===== config.mk =====
export PLATFORM = asap7
export DESIGN_NAME = rd_fifo_dispatcher
export DESIGN_NICKNAME = d
export VERILOG_FILES = /design/src/rtl/rd_fifo_dispatcher_pkg.sv /design/src/rtl/rd_dispatch_tag_dec.sv /design/src/rtl/rd_fifo_dispatcher.sv
export SDC_FILE = /design/constraint.sdc
export NUM_CORES = 1
export LEC_CHECK = 0
export BUFFER_PORTS_ARGS = -buffer_cell BUFx4_ASAP7_75t_R
export CAP_MARGIN = 0
export CORE_AREA = 1 1 35.8 36
export CORNER = TC
export CTS_BUF_LIST = BUFx16f_ASAP7_75t_R
export CTS_CLUSTER_SIZE = 25
export DETAILED_ROUTE_END_ITERATION = 8
export DIE_AREA = 0 0 36.8 37
export PLACE_DENSITY = 0.54
export SETUP_SLACK_MARGIN = 50.0
export SLEW_MARGIN = 30
export SYNTH_ARGS = -nofsm -noshare
export SYNTH_HDL_FRONTEND = slang
export SYNTH_SLANG_ARGS = --single-unit

===== constraint.sdc =====
# times in ps, capacitances in fF
create_clock -name sys_clk -period 330 [get_ports sys_clk]
set_input_delay 16.5 -clock sys_clk [delete_from_list [all_inputs] [get_ports sys_clk]]
set_output_delay 16.5 -clock sys_clk [all_outputs]
set_load 3 [all_outputs]

===== src/rtl/rd_fifo_dispatcher_pkg.sv =====
// Shared defaults and FSM encoding for the read-return dispatcher.
package rd_fifo_dispatcher_pkg;

  localparam int unsigned RD_CH_NUM    = 6;
  localparam int unsigned RD_DATA_W    = 512;
  localparam int unsigned RD_CID_W     = 3;
  localparam int unsigned RD_LEN_W     = 5;
  localparam int unsigned RD_ERR_CNT_W = 8;

  typedef enum logic [1:0] {
    ST_IDLE     = 2'd0,
    ST_TAG_WAIT = 2'd1,
    ST_XFER     = 2'd2,
    ST_DONE     = 2'd3
  } disp_state_t;

endpackage


===== src/rtl/rd_dispatch_tag_dec.sv =====
// Combinational tag decode: {cid, len} -> one-hot channel, expanded length, illegal flag.
// A zero length field encodes 2**LEN_W words.
module rd_dispatch_tag_dec
  import rd_fifo_dispatcher_pkg::*;
#(
  parameter int unsigned CH_NUM = RD_CH_NUM,
  parameter int unsigned CID_W  = RD_CID_W,
  parameter int unsigned LEN_W  = RD_LEN_W
) (
  input  logic [CID_W+LEN_W-1:0] tag,
  output logic [CH_NUM-1:0]      ch_onehot,
  output logic [LEN_W:0]         len,
  output logic                   illegal
);

  logic [CID_W-1:0] cid;
  logic [LEN_W-1:0] len_field;

  assign cid       = tag[LEN_W +: CID_W];
  assign len_field = tag[LEN_W-1:0];
  assign len       = {(len_field == '0), len_field};
  assign illegal   = (32'(cid) >= CH_NUM);

  always_comb begin
    ch_onehot = '0;
    for (int i = 0; i < int'(CH_NUM); i++) begin
      if (cid == CID_W'(i)) ch_onehot[i] = 1'b1;
    end
  end

endmodule


===== src/rtl/rd_fifo_dispatcher.sv =====
// Routes DDR read bursts to per-channel read FIFOs using tags popped in command order.
// Optional macro RD_DISPATCH_ERR_EN enables the sticky illegal-tag flag and counter.
module rd_fifo_dispatcher
  import rd_fifo_dispatcher_pkg::*;
#(
  parameter int unsigned CH_NUM = RD_CH_NUM,
  parameter int unsigned DATA_W = RD_DATA_W,
  parameter int unsigned CID_W  = RD_CID_W,
  parameter int unsigned LEN_W  = RD_LEN_W
) (
  input  logic                      sys_clk,
  input  logic                      sys_rst,
  input  logic [CID_W+LEN_W-1:0]    rd_tag_fifo_dout,
  input  logic                      rd_tag_fifo_empty,
  input  logic                      rd_tag_fifo_valid,
  output logic                      rd_tag_fifo_rd_en,
  input  logic [DATA_W-1:0]         rd_ddr_fifo_dout,
  input  logic                      rd_ddr_fifo_empty,
  input  logic                      rd_ddr_fifo_valid,
  output logic                      rd_ddr_fifo_rd_en,
  input  logic [CH_NUM-1:0]         ch_rd_fifo_afull,
  output logic [CH_NUM-1:0]         ch_rd_fifo_wr_en,
  output logic [DATA_W-1:0]         ch_rd_fifo_din,
  output logic [CH_NUM-1:0]         ch_burst_done_o,
  output logic                      dispatch_busy_o,
  output logic                      err_o,
  output logic [RD_ERR_CNT_W-1:0]   err_cnt_o
);

  localparam int unsigned CNT_W = LEN_W + 1;

  disp_state_t       state, state_nxt;
  logic [CH_NUM-1:0] dec_onehot, ch_sel;
  logic [CNT_W-1:0]  dec_len, len_q, issued, words_left;
  logic              dec_illegal;
  logic              tag_pop_c, data_pop_c, tag_latch_c, ch_afull_c;

  rd_dispatch_tag_dec #(
    .CH_NUM (CH_NUM),
    .CID_W  (CID_W),
    .LEN_W  (LEN_W)
  ) u_tag_dec (
    .tag       (rd_tag_fifo_dout),
    .ch_onehot (dec_onehot),
    .len       (dec_len),
    .illegal   (dec_illegal)
  );

  // Illegal tags carry an empty channel select, so their afull is ignored.
  assign ch_afull_c = |(ch_rd_fifo_afull & ch_sel);

  always_ff @(posedge sys_clk) begin
    if (sys_rst) state <= ST_IDLE;
    else         state <= state_nxt;
  end

  always_comb begin
    state_nxt = state;
    case (state)
      ST_IDLE:     if (!rd_tag_fifo_empty) state_nxt = ST_TAG_WAIT;
      ST_TAG_WAIT: if (rd_tag_fifo_valid) state_nxt = ST_XFER;
      ST_XFER:     if (rd_ddr_fifo_valid && (words_left == CNT_W'(1))) state_nxt = ST_DONE;
      ST_DONE:     state_nxt = ST_IDLE;
      default:     state_nxt = ST_IDLE;
    endcase
  end

  // Pop strobes are combinational so FIFO latency stays at one cycle.
  always_comb begin
    tag_pop_c   = 1'b0;
    data_pop_c  = 1'b0;
    tag_latch_c = 1'b0;
    if (!sys_rst) begin
      case (state)
        ST_IDLE:     tag_pop_c   = !rd_tag_fifo_empty;
        ST_TAG_WAIT: tag_latch_c = rd_tag_fifo_valid;
        ST_XFER:     data_pop_c  = !rd_ddr_fifo_empty && !ch_afull_c && (issued < len_q);
        default:     ;
      endcase
    end
  end

  assign rd_tag_fifo_rd_en = tag_pop_c;
  assign rd_ddr_fifo_rd_en = data_pop_c;

  // Burst context, counters and registered write/done outputs.
  always_ff @(posedge sys_clk) begin
    if (sys_rst) begin
      ch_sel           <= '0;
      len_q            <= '0;
      issued           <= '0;
      words_left       <= '0;
      ch_rd_fifo_wr_en <= '0;
      ch_rd_fifo_din   <= '0;
      ch_burst_done_o  <= '0;
      dispatch_busy_o  <= 1'b0;
    end else begin
      ch_rd_fifo_wr_en <= '0;
      ch_burst_done_o  <= '0;
      dispatch_busy_o  <= (state_nxt != ST_IDLE);
      if (tag_latch_c) begin
        ch_sel     <= dec_illegal ? '0 : dec_onehot;
        len_q      <= dec_len;
        issued     <= '0;
        words_left <= dec_len;
      end
      if (data_pop_c) issued <= issued + CNT_W'(1);
      if ((state == ST_XFER) && rd_ddr_fifo_valid) begin
        words_left <= words_left - CNT_W'(1);
        if (|ch_sel) begin
          ch_rd_fifo_wr_en <= ch_sel;
          ch_rd_fifo_din   <= rd_ddr_fifo_dout;
        end
      end
      if (state == ST_DONE) ch_burst_done_o <= ch_sel;
    end
  end

`ifdef RD_DISPATCH_ERR_EN
  always_ff @(posedge sys_clk) begin
    if (sys_rst) begin
      err_o     <= 1'b0;
      err_cnt_o <= '0;
    end else if (tag_latch_c && dec_illegal) begin
      err_o <= 1'b1;
      if (err_cnt_o != '1) err_cnt_o <= err_cnt_o + RD_ERR_CNT_W'(1);
    end
  end
`else
  assign err_o     = 1'b0;
  assign err_cnt_o = '0;
`endif

endmodule

### Word-level counts from Yosys, hierarchy flattened

Index checks and enable logic that the tools add are counted.

| storage, ports and cells | value |
|---|---|
| bits in registers | 551 |

| cells by class | value |
|---|---|
| multiplexer cells | 21 |
| reductions and logical operators | 18 |
| bitwise gates (word level) | 4 |
| eq/ne operators | 9 |
| add/subtract/negate cells | 2 |
| $lt $le $gt $ge | 2 |

Operators with widths:

| operator | number |
|---|---|
| 2-to-1 mux 6 bit | 5 |
| 2-to-1 mux 1 bit | 12 |
| OR reduction 6 bit | 2 |
| case mux 2 bit (4 select lines) | 1 |
| adder 6 x 1 -> 6 bit (second input constant) | 1 |
| AND 6 bit | 1 |
| equality test 3 x 2 -> 1 bit (second input constant) | 2 |
| equality test 3 bit (second input constant) | 2 |
| equality test 6 x 1 -> 1 bit (second input constant) | 1 |
| < comparator 6 bit | 1 |
| 2-to-1 mux 2 bit | 3 |
| nonzero test 2 bit | 3 |
| subtractor 6 x 1 -> 6 bit (second input constant) | 1 |
| zero test 5 bit | 1 |
| equality test 2 bit (second input constant) | 2 |
| logical AND 1 bit | 4 |
| equality test 3 x 1 -> 1 bit (second input constant) | 1 |
| >= comparator 3 bit (second input constant) | 1 |
| zero test 1 bit | 3 |
| zero test 3 bit | 1 |
| NOT 1 bit | 3 |
| OR reduction 3 bit | 1 |
| equality test 2 x 1 -> 1 bit (second input constant) | 1 |
| zero test 2 bit | 1 |
| 2 further kinds | 2 |

### Depth between registers and ports, before layout

Gate-level depths: netlist of run 1.

| logic depth | value |
|---|---|
| depth after elaboration | 8 |
| mapped depth | 9 |
| mapped depth without buffers | 6 |

### By module

From an unflattened synthesis of run 1, not the netlist that was laid out.

| second synthesis, totals | value |
|---|---|
| cell total of the unflattened synthesis | 2448 |
| area, all modules | 320.541 µm² |

By module, submodules not included:

| module | area each (µm²) | times used | cells an instance |
|---|---|---|---|
| rd_fifo_dispatcher | 319.215 | 1 | 2430 |
| rd_dispatch_tag_dec | 1.327 | 1 | 18 |

### Least setup slack after synthesis of run 1

Ideal clock, no wire load.

| timing path | value |
|---|---|
| path type | register to register |
| start | register state[0] |
| end | register ch_rd_fifo_din[383] |
| required time | 309.9 ps |
| stages on the path, launching flop included | 10 |
| arrival time | 270.5 ps |
| slack | 39.4 ps |
| path buffers | 4 |
| cells stage by stage | DFFHQNx1 > BUFx6f > INVx2 > OR3x2 > AO21x1 > BUFx6f > BUFx3 > BUFx3 > NAND2x1 > OA211x2 |

| between the ends | value |
|---|---|
| word-level cells in the longest chain between the ends | 3 |

Ends and longest elaborated chain:

| what | RTL line | text |
|---|---|---|
| start, declared | rd_fifo_dispatcher.sv:32 | `disp_state_t state, state_nxt;` |
| start signal, assigned | rd_fifo_dispatcher.sv:54 | `else state <= state_nxt;` |
| equality test 2 bit | rd_fifo_dispatcher.sv:108 | `if ((state == ST_XFER) && rd_ddr_fifo_valid) begin` |
| logical AND 1 bit | rd_fifo_dispatcher.sv:108 |  |
| AND reduction 2 bit (no source line) | n/a |  |
| end signal, assigned | rd_fifo_dispatcher.sv:112 | `ch_rd_fifo_din <= rd_ddr_fifo_dout;` |
| end, declared | rd_fifo_dispatcher.sv:23 | `output logic [DATA_W-1:0] ch_rd_fifo_din,` |

Every way passes these cells.
A chain may end at the register's enable or synchronous reset.

### Worst setup path after layout of run 1

| timing path | value |
|---|---|
| start | register state[0] |
| end | register ch_rd_fifo_din[135] |

Same word-level chain as after synthesis.

==> metrics.cfg, run 1 <==
[run_status]
status = complete, no violations

[finish]
drive_gt1_frac = 0.6919
areaGrowthSynthToFinish_pct = 82.37
final_cell_mix = BUFx2, BUFx4, INVx1
final_common_cell = BUFx2
design_area_um2 = 580.0
stdcell_count = 5017
fin_nets = 5202
num_antenna_cells = 0

[timing]
post-route-period-util = 0.9836
min_period_ps = 324.6
grt_setup_unrepaired = yes
skew_ps = 8.499
slew_headroom = 0.5782
worstMarginPinSlew_ps = 135.0
holdWs_ps = 7.821
drv_slew = 0
fmax_mhz = 3081
hold_violations = 0
setup_viol = 0

[die]
io_pins = 1068
fp.dieH_um = 37
start_util = 0.2630
fp-row-count = 129
fp.coreArea_mm2 = 0.001209
die_w_um = 36.80
dieArea_mm2 = 0.001362

[logic_synthesis]
synth_simple_gate_area_frac = 0.1578
synth_comb_area_leader = compound AO/OA/AOI/OAI gates
yosys_most_used_dff = DFFHQNx1
yosysUniqueCellTypes = 33
ys_ff_latch = 551
syn_area_um2 = 318.0
postSynthAreaPerCell_um2 = 0.1307
synthAdderAreaFrac = 0
synthXorXnorAreaFrac = 0.001009
synthArstFlopShare = 0
syn_inst = 2433
ys_seq_area_frac = 0.5052
yosys_warnings = 1
synth_compound_area_frac = 0.2088

[placed_design]
placed_cells = 3690
port-buffer-count = 1058
place_hpwl_um = 8628
placed_cell_area_um2 = 426.6
place.gp.congestion = 0.5927

[clock_network]
h-tree-depth = 2
cts_tree = done
clk_pin_slew_ps = 17
max-clock-path-buffers = 3
cts_buffers = 34
cts-root-buf = BUFx16f
clock_latency_ps = 80
cts_sinks = 551

[critical_path]
crit_top_cell = BUFx12f
worstPathMaxFanout = 7
reg2reg_slack_ps = 5
crit_required_ps = 398
start_kind = flip-flop
r2r-start = state[0]
crit_slowest_cell = DFFHQNx1
endpoint_kind = flip-flop
worstSetupPathType = reg2reg
rr_endpoint = ch_rd_fifo_din[135]
crit_chain = INVx2, OR3x2, AO21x2, BUFx6f, BUFx12f, BUFx12f, BUFx12f, BUFx6f, BUFx12f, OA211x2
reg2regPathDepth = 10
cp.arrival_ps = 393
cp_slowest_stage_delay_ps = 58

[global_routing]
grt_pass1_wl_um = 17300
grt_usage = 0.1037
first_global_vias = 28130
grt_max_degree = 80
overflow = 0

[power_and_ir_drop]
leakage_nw = 754.6
powerDensity_mw_per_mm2 = 7026
power.total_mw = 4.075
irDropWorstVdd_uv = 4088

[drt]
drt-initial-drc-count = 618
drc_errors = 0
post_drt_wl_per_cell_um = 2.568
first_pass_iters = 4
finalWirelength_um = 12890
vias = 31800
ant_nets = 0
viasPerCell = 6.339

[flow_run]
drv_cap = 0

[worst_hold_path]
hold_end = ch_rd_fifo_din[385]
min_from = rd_ddr_fifo_dout[385]
hold_depth = 4
min_path_type = in2reg

[worst max-delay path, delay by kind of cell, from the launching register on]
family	cells	cell delay, ps
DFF	1	58
and+or+nand+nor	1	36
AOI/OAI and AO/OA	2	66
buffers and inverters	7	136
[stage by stage]
| step | util | setup TNS [ps] | setup slack (ps) |
|---|---|---|---|
| 6_report | 0.4796 | 0 | 5.402 |
| 5_1_grt | 0.4796 | -303.5 | -8.378 |
| 4_1_cts | 0.4413 | -4.128 | -4.128 |
| 3_5_place_dp | 0.3528 | 0 | 12.49 |
| 3_3_place_gp | 0.3528 | 0 | 13.85 |
| 2_1_floorplan | - | 0 | 39.37 |
[sequential cells by signal, summed over array words and instances, names as in the netlist]
| signal | flops |
|---|---|
| dispatch_busy_o | 1 |
| ch_burst_done_o | 6 |
| state | 2 |
| words_left | 6 |
| ch_rd_fifo_wr_en | 6 |
| len_q | 6 |
| ch_rd_fifo_din | 512 |
| ch_sel | 6 |
| issued | 6 |
[how the worst max path moves through the flow]
stage / startpoint / endpoint / slack (ps) / cells past startpoint
finish: state[0] / ch_rd_fifo_din[135] / 5 / 10
global route: state[0] / ch_rd_fifo_din[386] / -8 / 10
CTS: issued[1] / rd_ddr_fifo_rd_en / -4 / 6
detailed placement: state[0] / ch_rd_fifo_din[258] / 12 / 7
global placement: state[0] / ch_rd_fifo_din[193] / 14 / 7
floorplan: state[0] / ch_rd_fifo_din[383] / 39 / 9
[where the power goes]
| group | total, mW | switching (mW) | internal [mW] |
|---|---|---|---|
| combinational | 0.530 | 0.167 | 0.363 |
| clock | 1.53 | 0.758 | 0.774 |
| sequential | 2.01 | 0.0105 | 2.00 |
| total | 4.08 | 0.936 | 3.14 |
[synth_stat cells, types with 5 or more instances]
cell type | count | area [µm²]
AND4x1 | 5 | 0.5103
OR3x1 | 9 | 0.7873
OA21x2 | 12 | 1.225
INVx1 | 549 | 24.01
NAND2x1 | 519 | 45.40
BUFx3 | 56 | 4.899
AND3x1 | 10 | 0.8748
DFFHQNx1 | 551 | 160.7
AND2x2 | 6 | 0.5249
AO21x1 | 9 | 0.7873
AO32x1 | 9 | 1.050
OA211x2 | 514 | 59.95
NOR2x1 | 16 | 1.400
BUFx4f | 30 | 3.499
AO22x1 | 10 | 1.312
BUFx2 | 97 | 7.071
BUFx6f | 6 | 0.8748
[layer usage]
metal / share of wire / vias up / track usage / routed length, µm
M2: 0.35 / 16640 / 0.2185 / 4525
M5: 0.069 / 4 / 0.05040 / 889
M7: 0 / - / 0 / 0
M3: 0.44 / 2308 / 0.1876 / 5717
M4: 0.14 / 648 / 0.05743 / 1751
M6: 0.000078 / 0 / 0 / 1
M1: - / 12200 / - / -
[final cells by class]
class                           instances  area, µm²
Sequential cell                       551      160.7
Inverter                              550      24.17
Multi-Input combinational cell       1142      132.5
Clock buffer                           36      11.55
Timing Repair Buffer                 2382      239.7
Tie cell                                9     0.3937
Fill cell                            5701      629.4
Tap cell                              323      9.419
Clock inverter                         24      1.560
[kinds of logic (layout without fill, tap and decap cells)]
kind of cell / Yosys count / after routing
simple gates: 572 / 572
buf+inv: 739 / 2992
xor+xnor: 2 / 2
flops: 551 / 551
compound gates: 568 / 568
other cells: 1 / 9
[timing repair]
action / 4_1_cts / 5_1_grt
endpoints found under the setup margin: 505 / 507
pin swaps: 78 / 66
setup buffers: 40 / 37
cloned: 70 / 50
hold buffers: 774 / 296
endpoints found under the hold margin: 539 / 154
gates resized for setup: 434 / 272
No activity file was read; power rests on OpenSTA's default activity.
==> inputs of run 2 (changes only) <==
--- a/config.mk
+++ b/config.mk
@@ -7,15 +7,17 @@
 export LEC_CHECK = 0
 export BUFFER_PORTS_ARGS = -buffer_cell BUFx4_ASAP7_75t_R
 export CAP_MARGIN = 0
-export CORE_AREA = 1 1 35.8 36
+export CORE_AREA = 1 1 36 36.2
 export CORNER = TC
 export CTS_BUF_LIST = BUFx16f_ASAP7_75t_R
 export CTS_CLUSTER_SIZE = 25
 export DETAILED_ROUTE_END_ITERATION = 8
-export DIE_AREA = 0 0 36.8 37
+export DIE_AREA = 0 0 37 37.2
 export PLACE_DENSITY = 0.54
 export SETUP_SLACK_MARGIN = 50.0
 export SLEW_MARGIN = 30
 export SYNTH_ARGS = -nofsm -noshare
 export SYNTH_HDL_FRONTEND = slang
+export SYNTH_HIERARCHICAL = 1
+export SYNTH_MINIMUM_KEEP_SIZE = 0
 export SYNTH_SLANG_ARGS = --single-unit
==> metrics.cfg, run 2 <==
[critical_path]
crit_required_ps = 393
endpoint_kind = flip-flop
worstPathMaxFanout = 23
start_kind = flip-flop
cp.arrival_ps = 378
worstSetupPathType = reg2reg

[power_and_ir_drop]
power.total_mw = 4.142
leakage_nw = 707.8
powerDensity_mw_per_mm2 = 7337
irDropWorstVdd_uv = 4116

[logic_synthesis]
synth_most_common_cell = INVx1
synth_comb_area_leader = compound AO/OA/AOI/OAI gates
synthXorXnorAreaFrac = 0.001001
synthAdderAreaFrac = 0
yosysTopAreaCellShare = 0.5013
yosys_most_used_dff = DFFHQNx1
ys_ff_latch = 551
yosysTopAreaCell = DFFHQNx1
synth_common_cells = INVx1, DFFHQNx1, NAND2x1, OA211x2, BUFx2
syn_area_um2 = 320.5
synth_compound_area_frac = 0.2086
ys_seq_area_frac = 0.5013
postSynthAreaPerCell_um2 = 0.1309
yosys_warnings = 33
syn_inst = 2448
yosysUniqueCellTypes = 30
synthTopCellsByArea = DFFHQNx1, OA211x2, NAND2x1
synthArstFlopShare = 0
synth_simple_gate_area_frac = 0.1580

[global_routing]
grt_usage = 0.1025
grt_pass1_wl_um = 17220
overflow = 0
grt_max_degree = 102
first_global_vias = 27750

[finish]
design_area_um2 = 564.5
final_common_cell = BUFx2
stdcell_count = 4971
final_cell_mix = BUFx2, BUFx4, INVx1
drive_gt1_frac = 0.6760
fin_nets = 5153
final_util = 0.4603
areaGrowthSynthToFinish_pct = 76.12
largest_register_ffs = 512
num_antenna_cells = 0
top_register = ch_rd_fifo_din

[drt]
viasPerCell = 6.334
finalWirelength_um = 12600
post_drt_wl_per_cell_um = 2.535
first_pass_iters = 4
drc_errors = 0
drt-initial-drc-count = 607
vias = 31490
ant_nets = 0

[die]
start_util = 0.2614
fp.coreArea_mm2 = 0.001226
dieArea_mm2 = 0.001376
io_pins = 1068
fp-row-count = 130
die_w_um = 37
fp.dieH_um = 37.20

[clock_network]
max-clock-path-buffers = 3
cts-root-buf = BUFx16f
cts_buffers = 34
cts_tree = done
clk_pin_slew_ps = 21
h-tree-depth = 2
clock_latency_ps = 79
cts_sinks = 551

[flow_run]
drv_cap = 0

[timing]
worstMarginPinSlew_ps = 157.9
setup_viol = 0
drv_slew = 0
skew_ps = 7.418
post-route-period-util = 0.9529
fmax_mhz = 3180
hold_violations = 0
fin_tns_setup_ps = 0
slew_headroom = 0.5065
holdWs_ps = 5.940
fin_ws_ps = 15.56
min_period_ps = 314.4
grt_setup_unrepaired = yes

[placed_design]
place.gp.congestion = 0.5896
place_ws_ps = 21.62
port-buffer-count = 1058
place_hpwl_um = 8637
placed_cells = 3704
placed_cell_area_um2 = 428.6

[worst_hold_path]
min_path_type = in2reg

[run_status]
status = complete, no violations

-- run 2: cell count changes after synthesis, sizes merged, moves of 2 or more --
cell,previous run,this run
OR3,10,7
AO21,9,5
BUF,189,192
OA211,514,519
AOI211,3,5
OA21,12,15
AO32,9,11
AND3,10,13
OR2,3,6
INV,550,554
-- run 2: worst paths after layout --
kind | startpoint | to | slack, ps | cells past startpoint
worst max-delay path | state[0] | ch_rd_fifo_din[203] | 16 | 9
worst min-delay path | rd_ddr_fifo_dout[146] | ch_rd_fifo_din[146] | 6 | 4
worst max register to register | state[0] | ch_rd_fifo_din[203] | 16 | 9
worst min register to register | ch_sel[5] | ch_burst_done_o[5] | 60 | 1
-- run 2: area by class of cell --
| type | instances | area (µm²) |
|---|---|---|
| fill | 5803 | 661.8 |
| clock inverter | 20 | 1.225 |
| timing repair buffer | 2321 | 225.7 |
| multi-input combinational | 1150 | 129.9 |
| inverter | 554 | 24.33 |
| clock buffer | 40 | 12.83 |
| tap | 326 | 9.506 |
| tie | 9 | 0.3937 |
| sequential | 551 | 160.7 |
-- run 2: where the power goes --
| group | switching [mW] | internal [mW] |
|---|---|---|
| sequential | 0.00973 | 2.00 |
| clock | 0.760 | 0.850 |
| combinational | 0.164 | 0.357 |
-- run 2: logic make-up (layout without fill, tap and decap cells) --
family,Yosys count,after routing
AO/OA/AOI/OAI,572,572
XOR/XNOR,2,2
buffers and inverters,746,2935
flip-flops,551,551
other,1,9
AND/OR/NAND/NOR,576,576
-- run 2: metal layers --
metal / GRT usage / wire length [µm]
M2: 0.2164 / 4476
M3: 0.1865 / 5632
M4: 0.05525 / 1595
M5: 0.05027 / 895
M6: 0 / 1
M7: 0 / 0
-- run 2: what timing repair did --
action                     CTS  global route
hold endpoints to repair   547           161
pin swaps                   38            28
setup endpoints to repair  421           515
resized for setup          234           206
cloned                      72            20
setup buffers               37             4
hold buffers               776           298
-- run 2: critical path, stage by stage (launching register included) --
cell and delay [ps]:
DFFHQNx1 55, BUFx3 21, AND2x4 20, NAND2x2 9, AO21x2 39, BUFx6f 31
BUFx12f 27, BUFx6f 30, NAND2x1 17, OA211x2 28
==> inputs of run 3 (changes only) <==
--- a/config.mk
+++ b/config.mk
@@ -13,7 +13,7 @@
 export CTS_CLUSTER_SIZE = 25
 export DETAILED_ROUTE_END_ITERATION = 8
 export DIE_AREA = 0 0 37 37.2
-export PLACE_DENSITY = 0.54
+export PLACE_DENSITY = 0.53
 export SETUP_SLACK_MARGIN = 50.0
 export SLEW_MARGIN = 30
 export SYNTH_ARGS = -nofsm -noshare
==> constraint.sdc (replaced) <==
# times in ps, capacitances in fF
create_clock -name sys_clk -period 315 [get_ports sys_clk]
set_input_delay 15.75 -clock sys_clk [delete_from_list [all_inputs] [get_ports sys_clk]]
set_output_delay 15.75 -clock sys_clk [all_outputs]
set_load 3 [all_outputs]
==> metrics.cfg, run 3 (same netlist as run 2, synthesis figures left out) <==
[critical_path]
worstSetupPathType = reg2reg
cp.arrival_ps = 374
start_kind = flip-flop
reg2reg_slack_ps = 5
crit_required_ps = 379
endpoint_kind = flip-flop
worstPathMaxFanout = 8

[timing]
holdWs_ps = 5.676
fin_ws_ps = 5.100
post-route-period-util = 0.9838
skew_ps = 8.539
min_period_ps = 309.9
grt_setup_unrepaired = yes
worstMarginPinSlew_ps = 160.4
setup_viol = 0
hold_violations = 0
drv_slew = 0
fmax_mhz = 3227
slew_headroom = 0.4987

[run_status]
status = complete, no violations

[finish]
final_util = 0.4720
final_common_cell = BUFx2
final_cell_mix = BUFx2, BUFx4, INVx1
fin_nets = 5193
top_register = ch_rd_fifo_din
num_antenna_cells = 0
drive_gt1_frac = 0.7052
areaGrowthSynthToFinish_pct = 80.56
largest_register_ffs = 512

[global_routing]
first_global_vias = 28360
grt_usage = 0.1013
overflow = 0
grt_max_degree = 93
grt_pass1_wl_um = 17120

[die]
fp-row-count = 130
io_pins = 1068
die_w_um = 37
start_util = 0.2614
fp.coreArea_mm2 = 0.001226
fp.dieH_um = 37.20
dieArea_mm2 = 0.001376

[drt]
post_drt_wl_per_cell_um = 2.477
ant_nets = 0
drt-initial-drc-count = 721
finalWirelength_um = 12410
viasPerCell = 6.206
drc_errors = 0
vias = 31090
first_pass_iters = 4

[clock_network]
max-clock-path-buffers = 3
clock_latency_ps = 80
cts_sinks = 551
clk_pin_slew_ps = 17
cts-root-buf = BUFx16f
cts_tree = done
h-tree-depth = 2
cts_buffers = 35

[power_and_ir_drop]
power.total_mw = 4.318
powerDensity_mw_per_mm2 = 7460
irDropWorstVdd_uv = 3990
leakage_nw = 739.9

[flow_run]
drv_cap = 0

[placed_design]
port-buffer-count = 1058
place_ws_ps = 19.13
place_hpwl_um = 8651
place.gp.congestion = 0.6291

[worst_hold_path]
min_path_type = in2reg

==> run 3: final cells by class <==
cell class	instances	area [µm²]
fillers	5832	647.5
multi-input cells	1150	137.5
clock inverters	21	1.210
clock buffers	39	12.51
inverters	554	24.36
well taps	326	9.506
tie cells	9	0.3937
repair buffers	2360	232.7
flip-flops and latches	551	160.7
==> run 3: power by group <==
group | internal (mW) | switching, mW
logic | 0.382 | 0.173
registers | 2.10 | 0.0110
clock network | 0.869 | 0.785
==> run 3: worst max-delay path, stage by stage, from the launching register on <==
cell and delay, ps:
DFFHQNx1 57, INVx2 14, AND2x4 22, NAND2x2 9, AO21x2 37, BUFx12f 25
BUFx12f 18, BUFx12f 19, BUFx12f 22, BUFx12f 23, NAND2x2 13, OA211x2 27
==> run 3: stage by stage <==
stage	setup TNS [ps]	cells	cell area, µm²
after global routing	-144.8	5010	578.8
after floorplan	0	2456	324.5
after global placement	0	3722	430.3
after detailed placement	0	3722	430.3
final	0	5010	578.8
after CTS	-0.5385	4666	540.9
==> run 3: final timing paths <==
| kind | startpoint | endpoint | cells past startpoint |
|---|---|---|---|
| max | state[1] | ch_rd_fifo_din[405] | 11 |
| min | rd_ddr_fifo_dout[277] | ch_rd_fifo_din[277] | 4 |
| max reg2reg | state[1] | ch_rd_fifo_din[405] | 11 |
| min reg2reg | ch_sel[0] | ch_burst_done_o[0] | 1 |
==> run 3: layer usage <==
metal	share of wire	routed length [µm]	global-route usage
M7	0.000081	1	0
M6	0.00056	7	0
M5	0.072	890	0.05467
M4	0.12	1543	0.05726
M3	0.46	5653	0.1857
M2	0.35	4317	0.2050
==> run 3: repair_timing <==
action,4_1_cts,5_1_grt
cloned,69,24
setup endpoints to repair,499,526
endpoints found under the hold margin,546,160
pin swaps,183,69
hold buffers,779,295
gates resized for setup,484,179
setup buffers,36,25
